==> config.mk <==
export PLATFORM = ihp-sg13g2
export DESIGN_NAME = dca_step_sequencer
export DESIGN_NICKNAME = d
export VERILOG_FILES = /design/src/rtl/dca_step_sequencer.sv
export SDC_FILE = /design/constraint.sdc
export NUM_CORES = 1
export LEC_CHECK = 0
export BUFFER_PORTS_ARGS = -buffer_cell sg13g2_buf_2
export CORE_UTILIZATION = 55
export CTS_CLUSTER_SIZE = 5
export DETAILED_ROUTE_END_ITERATION = 16
export PLACE_DENSITY = 0.88
export SLEW_MARGIN = 20
export SYNTH_ARGS = -nofsm -noshare
export SYNTH_HDL_FRONTEND = slang
export SYNTH_SLANG_ARGS = --single-unit
==> constraint.sdc <==
create_clock -name clk -period 2.3 [get_ports clk]
set_clock_uncertainty 0.2 [all_clocks]
set_input_delay 0.345 -clock clk [delete_from_list [all_inputs] [get_ports clk]]
set_output_delay 0.345 -clock clk [all_outputs]
set_load 0.01 [all_outputs]
==> src/rtl/dca_step_sequencer.sv <==
// Step sequencer for the DCA datapath: issues MAC steps once operands and store
// credit are available, tracks outstanding stores and signals completion after a drain.
module dca_step_sequencer #(
    parameter int NUM_LOAD_CH = 2,
    parameter int STORE_DEPTH = 3,
    parameter int BW_STEP_CNT = 16,
    localparam int PW = $clog2(STORE_DEPTH + 1)
) (
    input  logic                   clk,
    input  logic                   rst,
    input  logic                   clear,
    input  logic                   enable,
    output logic                   busy,
    input  logic                   inst_valid,
    input  logic                   inst_no_cal,
    input  logic                   inst_load_acc,
    input  logic                   inst_store_req,
    input  logic                   inst_last,
    input  logic [NUM_LOAD_CH-1:0] inst_load_req,
    output logic                   inst_ready,
    input  logic [NUM_LOAD_CH-1:0] load_ready,
    output logic [NUM_LOAD_CH-1:0] load_issue,
    output logic [NUM_LOAD_CH-1:0] load_pop,
    input  logic                   mac_ready,
    input  logic                   mac_done,
    output logic                   mac_start,
    input  logic                   acc_bypass,
    output logic                   acc_pop,
    output logic                   st_push,
    input  logic                   st_done,
    output logic [PW-1:0]          pend_cnt,
    output logic [BW_STEP_CNT-1:0] step_cnt,
    output logic                   complete,
    output logic                   underflow_err
);

    typedef enum logic [1:0] {
        IDLE  = 2'd0,
        EXEC  = 2'd1,
        DRAIN = 2'd2
    } state_t;

    localparam logic [PW-1:0] DEPTH_MAX = PW'(STORE_DEPTH);
    localparam logic [PW-1:0] PEND_ONE  = PW'(1);

    state_t state;
    state_t state_next;

    logic loads_ok;
    logic store_ok;
    logic issue;
    logic bypass;
    logic step_done;

    always_ff @(posedge clk or posedge rst) begin
        if (rst) begin
            state <= IDLE;
        end else begin
            state <= state_next;
        end
    end

    // Issue/consume decode; clear suppresses every pulse so it wins over a same-cycle issue.
    always_comb begin
        loads_ok   = &(load_ready | ~inst_load_req);
        store_ok   = ~inst_store_req | (pend_cnt < DEPTH_MAX);
        issue      = (state == IDLE) & enable & inst_valid & ~inst_no_cal & mac_ready
                     & loads_ok & store_ok & ~clear;
        bypass     = (state == IDLE) & inst_valid & inst_no_cal & inst_load_acc
                     & acc_bypass & ~clear;
        step_done  = ((state == EXEC) & mac_done & ~clear) | bypass;

        busy       = (state != IDLE);
        mac_start  = issue;
        load_issue = issue ? inst_load_req : '0;
        inst_ready = step_done;
        load_pop   = step_done ? inst_load_req : '0;
        acc_pop    = step_done & inst_load_acc;
        st_push    = step_done & inst_store_req;
        complete   = (state == DRAIN) & ~clear
                     & ((pend_cnt == '0) | ((pend_cnt == PEND_ONE) & st_done & ~st_push));

        state_next = state;
        unique case (state)
            IDLE: begin
                if (issue) begin
                    state_next = EXEC;
                end else if (bypass & inst_last) begin
                    state_next = DRAIN;
                end
            end
            EXEC: begin
                if (mac_done) begin
                    state_next = inst_last ? DRAIN : IDLE;
                end
            end
            DRAIN: begin
                if (complete) begin
                    state_next = IDLE;
                end
            end
            default: state_next = IDLE;
        endcase
        if (clear) begin
            state_next = IDLE;
        end
    end

    // A simultaneous push and retire cancel, so they cannot raise the underflow flag.
    always_ff @(posedge clk or posedge rst) begin
        if (rst) begin
            pend_cnt      <= '0;
            underflow_err <= 1'b0;
        end else if (clear) begin
            pend_cnt      <= '0;
            underflow_err <= 1'b0;
        end else begin
            unique case ({st_push, st_done})
                2'b10: begin
                    if (pend_cnt != DEPTH_MAX) begin
                        pend_cnt <= pend_cnt + PEND_ONE;
                    end
                end
                2'b01: begin
                    if (pend_cnt == '0) begin
                        underflow_err <= 1'b1;
                    end else begin
                        pend_cnt <= pend_cnt - PEND_ONE;
                    end
                end
                default: ;
            endcase
        end
    end

    always_ff @(posedge clk or posedge rst) begin
        if (rst) begin
            step_cnt <= '0;
        end else if (clear) begin
            step_cnt <= '0;
        end else if (inst_ready) begin
            step_cnt <= step_cnt + BW_STEP_CNT'(1);
        end
    end

endmodule
* Word-level counts from Yosys, hierarchy flattened
Cells that the tools add are included.
Widths: inputs -> output; s select.
** Storage, ports and cells
- Bits in registers :: 21
- Latch bits :: 0
- RAM bits :: 0
- Bits in read-only memories :: 0
- Input bits :: 17
- Output and inout bits :: 29
- Logic and storage cells :: 78
- Memories kept :: 0
** Cells by class
- Add/sub/neg operators :: 3
- Multiply operators :: 0
- Divide/modulo/power cells :: 0
- $lt $le $gt $ge :: 1
- Equality and inequality tests :: 11
- Shift-type cells :: 0
- Mux-type cells :: 18
- Bitwise operators :: 30
- Reduce and logical (&&, ||, !) cells :: 11
** Operators with widths (count)
- $mux 16 :: 2
- $mux 2 :: 11
- $and 1x1->1 :: 21
- $add 16x1->16 const B :: 1
- $ne 3x3->1 const B :: 4
- $reduce_bool 2->1 :: 4
- $eq 2x1->1 const B :: 3
- $pmux 2 s3 :: 1
- $reduce_and 3->1 :: 2
- $eq 2x2->1 const B :: 2
- $logic_not 2->1 :: 2
- $ne 4x3->1 const B :: 1
- $not 1->1 :: 4
- $pmux 2 s2 :: 1
- $reduce_and 2->1 :: 2
- $mux 1 :: 3
- $or 1x1->1 :: 3
- $reduce_bool 3->1 :: 1
- $add 2x1->2 const B :: 1
- $lt 2x2->1 const B :: 1
- $ne 2x2->1 const B :: 1
- $not 2->2 :: 1
- $or 2x2->2 :: 1
- $sub 2x1->2 const B :: 1

* Logic depth before layout (Yosys ltp)
Gate-level depths: netlist (run 1).
- Depth in word-level cells :: 15
- Mapped depth :: 6
- Gate-level depth less buffers :: 5

* Least setup slack after synthesis (run 1)
Ideal clock, no wire load.
- Path kind :: input to output
- Start point :: in inst_valid
- End point :: out load_issue[0]
- Arrival time :: 1.069 ns
- Data required time :: 1.755 ns
- Path slack :: 0.686 ns
- Stages :: 4
- Path buffers :: 0
- Path through :: nor2b_1 nand3_1 nor4_1 and2_1
** On the way
- Longest elaborated chain between the ends :: 7
** RTL lines
- start: declaration :: line 14 : input logic inst_valid,
- $and 1x1->1 (3 in a row) :: line 67 : issue = (state == IDLE) & enable & inst_valid & ~inst_no_cal & mac_ready
- $and 1x1->1 (3 in a row) :: line 68 : & loads_ok & store_ok & ~clear;
- net mac_start :: line 26 : output logic mac_start,
- $mux 2 :: line 75 : load_issue = issue ? inst_load_req : '0;
- end: declaration :: line 22 : output logic [NUM_LOAD_CH-1:0] load_issue,
The timed path passes the listed nets, and every way through them passes these cells.

* Worst setup path in the final report (run 1)
- Start point :: reg state[1]
- End point :: out load_issue[1]
** On the way
- Longest elaborated chain between the ends :: 9
** RTL lines
- start: declaration :: line 46 : state_t state;
- start signal: assignment :: line 59 : state <= state_next;
- $logic_not 2->1 :: line 67
- $and 1x1->1 (4 in a row) :: line 67
- $and 1x1->1 (3 in a row) :: line 68
- $mux 2 :: line 75
No other way between the ends.

==> run_results.csv, run 1 <==
group,metric,value,unit
sta,rsz0062_at_grt,"no",
worst_setup_path,critPathKind,"flop to output pin",
global_routing,grt_max_degree,9,
pwr,leakage,81.5,nW
global_routing,overflow,0,
placed_design,place_inst,190,
clocking,cts-buffers-inserted,5,
die,io_pins,46,
finish,finalNonFillerCells,198,
finish,antenna_cells,0,
finish,fin_util,70.9,%
worst_setup_path,startpoint_type,"flop",
detailed_routing,route.detailed.drc,0,
detailed_routing,drtPass1Iterations,4,
clocking,clk_latency,0.20,ns
global_routing,first_global_vias,1148,
placed_design,port_buffers,45,
finish,fin_nets,214,
logic_synthesis,synth_top_area_cell,"dfrbpq_1",
logic_synthesis,synth_fp_nets,157,
sta,tightest_slew,0.329,ns
sta,fmax,549,MHz
sta,relSlewSlack,86.9,%
finish,drive_gt1_share,26.8,%
die,nWellTaps,0,
logic_synthesis,yosysWarnings,1,
worst_setup_path,cp_data_required_time,1.75,ns
die,fp.dieH,97.9,microns
run_status,outcome,"complete, no violations",
logic_synthesis,synth-seq-cells,21,
detailed_routing,ant_nets,0,
worst_setup_path,r2r_cells,7,
clocking,cts_setup_buffers,0,
sta,period_minus_slack,1.82,ns
die,die-area,9590,sq um
sta,fin_tns_setup,0,ns
placed_design,dp_hpwl,3950,microns
clocking,holdBufCountCts,0,
global_routing,grt_antenna_before_repair,0,
detailed_routing,wl,4840,microns
logic_synthesis,yosysSeqAreaShare,47.2,%
global_routing,track_usage,7.59,%
logic_synthesis,synth_cells,140,
worst_setup_path,critPathMaxFanout,7,
worst_setup_path,endpoint_kind,"output pin",
logic_synthesis,synth_top_area_share,47.2,%
detailed_routing,wl_per_cell,24.4,microns
logic_synthesis,synth_ff_type,"dfrbpq_1",
sta,hold_ws,0.103,ns
finish,areaGrowthSynthToFinish,22.7,%
detailed_routing,vias,1206,
clocking,htreeDepth,2,
worst_setup_path,crit_arrival,1.28,ns
placed_design,post-place-ws,0.544,ns
hold_path,min_path_cells,2,
clocking,clkSlewWorstSetupHoldPaths,0.07,ns
placed_design,finalWeightedCongestion,0.491,
flow_run,cap_violations,0,
detailed_routing,routed_via_density,6.09,
logic_synthesis,synth_area_leaders,"dfrbpq_1, xnor2_1, nor2_1, nand3_1, nor3_1",
global_routing,grt_pass1_wl,7800,microns
clocking,cts_tree,"done",
logic_synthesis,syn_area,2180,sq um
pwr,power_density,247,nW/um^2
hold_path,hold_path.class,"flop to flop",
clocking,cts_root_buffer,"buf_2",
die,initial_utilization,57.7,%
pwr,ir_worst_vdd,0.00199,V
sta,setup_slack,0.479,ns
die,die_w,97.9,microns
sta,finalSetupViolCount,0,
die,coreArea,3770,sq um
sta,drv_fanout,0,
logic_synthesis,synth_cell_types,28,
sta,final-max-slew-violation-count,0,
sta,hold_violations,0,
sta,fin_crit_sh,79.2,%
clocking,post_cts_resized,0,
detailed_routing,drtIter0Drc,109,
clocking,cts_num_sinks,21,
clocking,cts.path.max_buffers,2,
die,rows,16,
logic_synthesis,syn_avg_cell_area,15.6,sq um
==> metal layers <==
| layer | wire [microns] | GRT usage [%] |
|---|---|---|
| Metal2 | 2950 | 23.1 |
| Metal5 | 0 | 0 |
| Metal4 | 145 | 0 |
| Metal3 | 1740 | 9.17 |
==> through the flow <==
stage | instance area [sq um] | power [mW]
finish | 2670 | 0.661
global route | 2670 | 0.682
CTS | 2670 | 0.665
detailed placement | 2610 | 0.541
global placement | 2610 | 0.539
floorplan | 2180 | 0.521
==> synthesized netlist by cell type (all sizes together), types with 3 or more instances <==
master	n
a21oi	6
and2	7
and3	3
buf	5
dfrbpq	21
inv	8
nand2	9
nand3	12
nand4	6
nor2	20
nor3	8
nor4	6
xnor2	12
==> sequential cells by signal, summed over array words and instances, names as in the netlist <==
signal and cells:
pend_cnt 2, state 2, step_cnt 16, underflow_err 1
==> path summary, 6_finish.rpt <==
path	startpoint	end	slack [ns]
min in group asynchronous	rst	state[1]	0.27
worst max register to register	state[0]	step_cnt[11]	0.81
worst min-delay path	underflow_err	underflow_err	0.10
worst min register to register	underflow_err	underflow_err	0.10
worst max-delay path	state[1]	load_issue[1]	0.48
max in group asynchronous	rst	step_cnt[3]	1.15
==> power by group <==
group	internal [mW]	switching (mW)
clock network	0.0474	0.0814
logic	0.0156	0.0235
registers	0.492	0.00107
==> layout by cell type (no fill, tap or decap) <==
master / instances
a21o_1: 2
a21oi_1: 5
a21oi_2: 1
and2_1: 7
and3_1: 2
and3_2: 1
buf_1: 10
buf_2: 50
dfrbpq_1: 21
inv_1: 11
mux2_1: 1
nand2_1: 9
nand2b_1: 2
nand3_1: 12
nand3b_1: 1
nand4_1: 6
nor2_1: 19
nor2_2: 1
nor2b_1: 2
nor3_1: 8
nor4_1: 6
o21ai_1: 2
or2_1: 2
or3_1: 2
or4_1: 2
xnor2_1: 12
xor2_1: 1
==> logic make-up after synthesis <==
kind of cell / count (synthesis) / share of synthesized area, %
AND/OR/NAND/NOR: 82 / 34.4
flip-flops: 21 / 47.2
XOR/XNOR: 13 / 8.66
buffers and inverters: 13 / 4.16
AO/OA/AOI/OAI: 10 / 4.75
multiplexers: 1 / 0.833
==> worst max-delay path, cell delays in order, from the launching register on <==
cell	delay, ns
dfrbpq_1	0.23
nor2_2	0.15
nand3_1	0.12
nor4_1	0.32
and2_1	0.17
buf_2	0.09
==> cell type report <==
class	count	area (sq um)
multi-input combinational	106	1060
fill	185	1100
timing repair buffer	55	481
inverter	8	43.5
sequential	21	1030
clock buffer	5	45.4
clock inverter	3	16.3
Power figures use the tool's default switching activity.
==> run 2: changes to the inputs <==
- CORE_UTILIZATION: 55 -> 51
- PLACE_DENSITY: 0.88 -> 0.82
- clock period: 2.3 -> 1.79 ns (I/O delays scaled with it)
==> run_results.csv, run 2 (synthesized netlist as in run 1, its figures left out) <==
group,metric,value,unit
run_status,outcome,"complete, no violations",
clocking,cts_tree,"done",
die,initial_utilization,55.6,%
die,rows,16,
sta,tightest_slew,0.279,ns
placed_design,dp_hpwl,3900,microns
global_routing,track_usage,7.19,%
clocking,cts_root_buffer,"buf_2",
finish,areaGrowthSynthToFinish,24.2,%
sta,hold_violations,0,
sta,hold_ws,0.0543,ns
finish,largest_reg_flops,16,
flow_run,cap_violations,0,
sta,fin_crit_sh,90.4,%
worst_setup_path,critPathTopFamily,"simple AND/OR/NAND/NOR gates",
sta,setup_slack,0.172,ns
pwr,leakage,88.3,nW
pwr,ir_worst_vdd,0.00324,V
worst_setup_path,critPathMaxFanout,7,
die,die_w,100,microns
placed_design,port_buffers,45,
finish,fin_util,69.1,%
worst_setup_path,critical_path_depth,5,
clocking,cts.path.max_buffers,2,
worst_setup_path,crit_arrival,1.15,ns
placed_design,post-place-ws,0.195,ns
sta,fin_tns_setup,0,ns
detailed_routing,vias,1175,
detailed_routing,routed_via_density,5.85,
sta,drv_fanout,0,
finish,antenna_cells,0,
sta,rsz0062_at_grt,"no",
worst_setup_path,critPathKind,"flop to output pin",
placed_design,placed_cell_area,2630,sq um
global_routing,first_global_vias,1203,
die,die-area,10100,sq um
finish,regMostFlops,"step_cnt",
worst_setup_path,crit_end,"load_issue[0]",
worst_setup_path,reg2reg_from,"step_cnt[1]",
sta,relSlewSlack,88.9,%
worst_setup_path,timing.rr.end,"step_cnt[13]",
global_routing,grt_antenna_before_repair,0,
detailed_routing,wl,4800,microns
finish,fin_nets,217,
detailed_routing,drtIter0Drc,81,
worst_setup_path,cp_data_required_time,1.32,ns
finish,finalNonFillerCells,201,
finish,layout_commonest_cell,"buf_2",
worst_setup_path,cp-startpoint,"state[1]",
clocking,clk_latency,0.20,ns
clocking,cts-buffers-inserted,5,
worst_setup_path,rrSetupSlack,0.33,ns
clocking,cts_num_sinks,21,
sta,finalSetupViolCount,0,
worst_setup_path,slowest_delay,0.23,ns
die,coreArea,3920,sq um
sta,final-max-slew-violation-count,0,
sta,fmax,618,MHz
sta,period_minus_slack,1.62,ns
worst_setup_path,startpoint_type,"flop",
global_routing,grt_max_degree,9,
worst_setup_path,cp_num_buf_inv,1,
detailed_routing,ant_nets,0,
global_routing,grt_pass1_wl,7890,microns
worst_setup_path,slowest_stage,"dfrbpq_1",
hold_path,hold_path.class,"input pin to flop",
finish,stdcell_area,2710,sq um
detailed_routing,wl_per_cell,23.9,microns
hold_path,hp-start,"inst_last",
worst_setup_path,endpoint_kind,"output pin",
detailed_routing,route.detailed.drc,0,
placed_design,place_inst,193,
pwr,power,0.852,mW
die,nWellTaps,0,
clocking,htreeDepth,2,
worst_setup_path,path_cells,"nor2_2 > nand3_1 > nor4_2 > and2_1 > buf_2",
pwr,power_density,315,nW/um^2
worst_setup_path,r2r_cells,5,
detailed_routing,drtPass1Iterations,4,
clocking,clkSlewWorstSetupHoldPaths,0.07,ns
finish,drive_gt1_share,26.9,%
finish,reg.largest.list,"step_cnt (16), pend_cnt (2), state (2)",
finish,final_cell_mix,"buf_2, dfrbpq_1, nor2_1, buf_1",
die,io_pins,46,
global_routing,overflow,0,
placed_design,finalWeightedCongestion,0.474,
die,fp.dieH,100,microns
## run 2: cell count changes in the layout (fill, tap and decap cells not counted), sizes merged
cell	delta
buf	+3
## run 2: repair_timing
item / CTS / global route
setup buffers: 0 / 0
endpoints found under the setup margin: 0 / 2
resized for setup: 0 / 1
hold buffers: 0 / 0
## run 2: metal layers
metal	part of all wire, %	wire length [microns]	track usage, %
Metal2	58	2770	20.2
Metal4	3.1	149	0.398
Metal3	39	1880	9.57
Metal5	0	0	0
## run 2: where the power goes
part | internal, mW | switching (mW)
Combinational | 0.0209 | 0.0303
Clock | 0.0610 | 0.107
Sequential | 0.631 | 0.00140
## run 2: worst register-to-register path: stages, from the launching register on
cell and delay [ns]:
dfrbpq_1 0.25, and3_2 0.18, nand4_1 0.27, or4_1 0.26, xor2_1 0.11, nor2_1 0.07
## run 2: cell type report
type	instances	area [sq um]
clock buffer	5	45.4
clock inverter	3	16.3
fill	200	1210
inverter	8	43.5
multi-input combinational	106	1070
sequential	21	1030
timing repair buffer	58	503
## run 2: worst min path at each step
stage,to,slack [ns],cells past startpoint
final,state[1],0.05,3
after global routing,state[1],0.05,3
after CTS,state[1],0.05,3
after detailed placement,underflow_err,0.09,2
after global placement,underflow_err,0.08,2
after floorplan,underflow_err,0.09,2
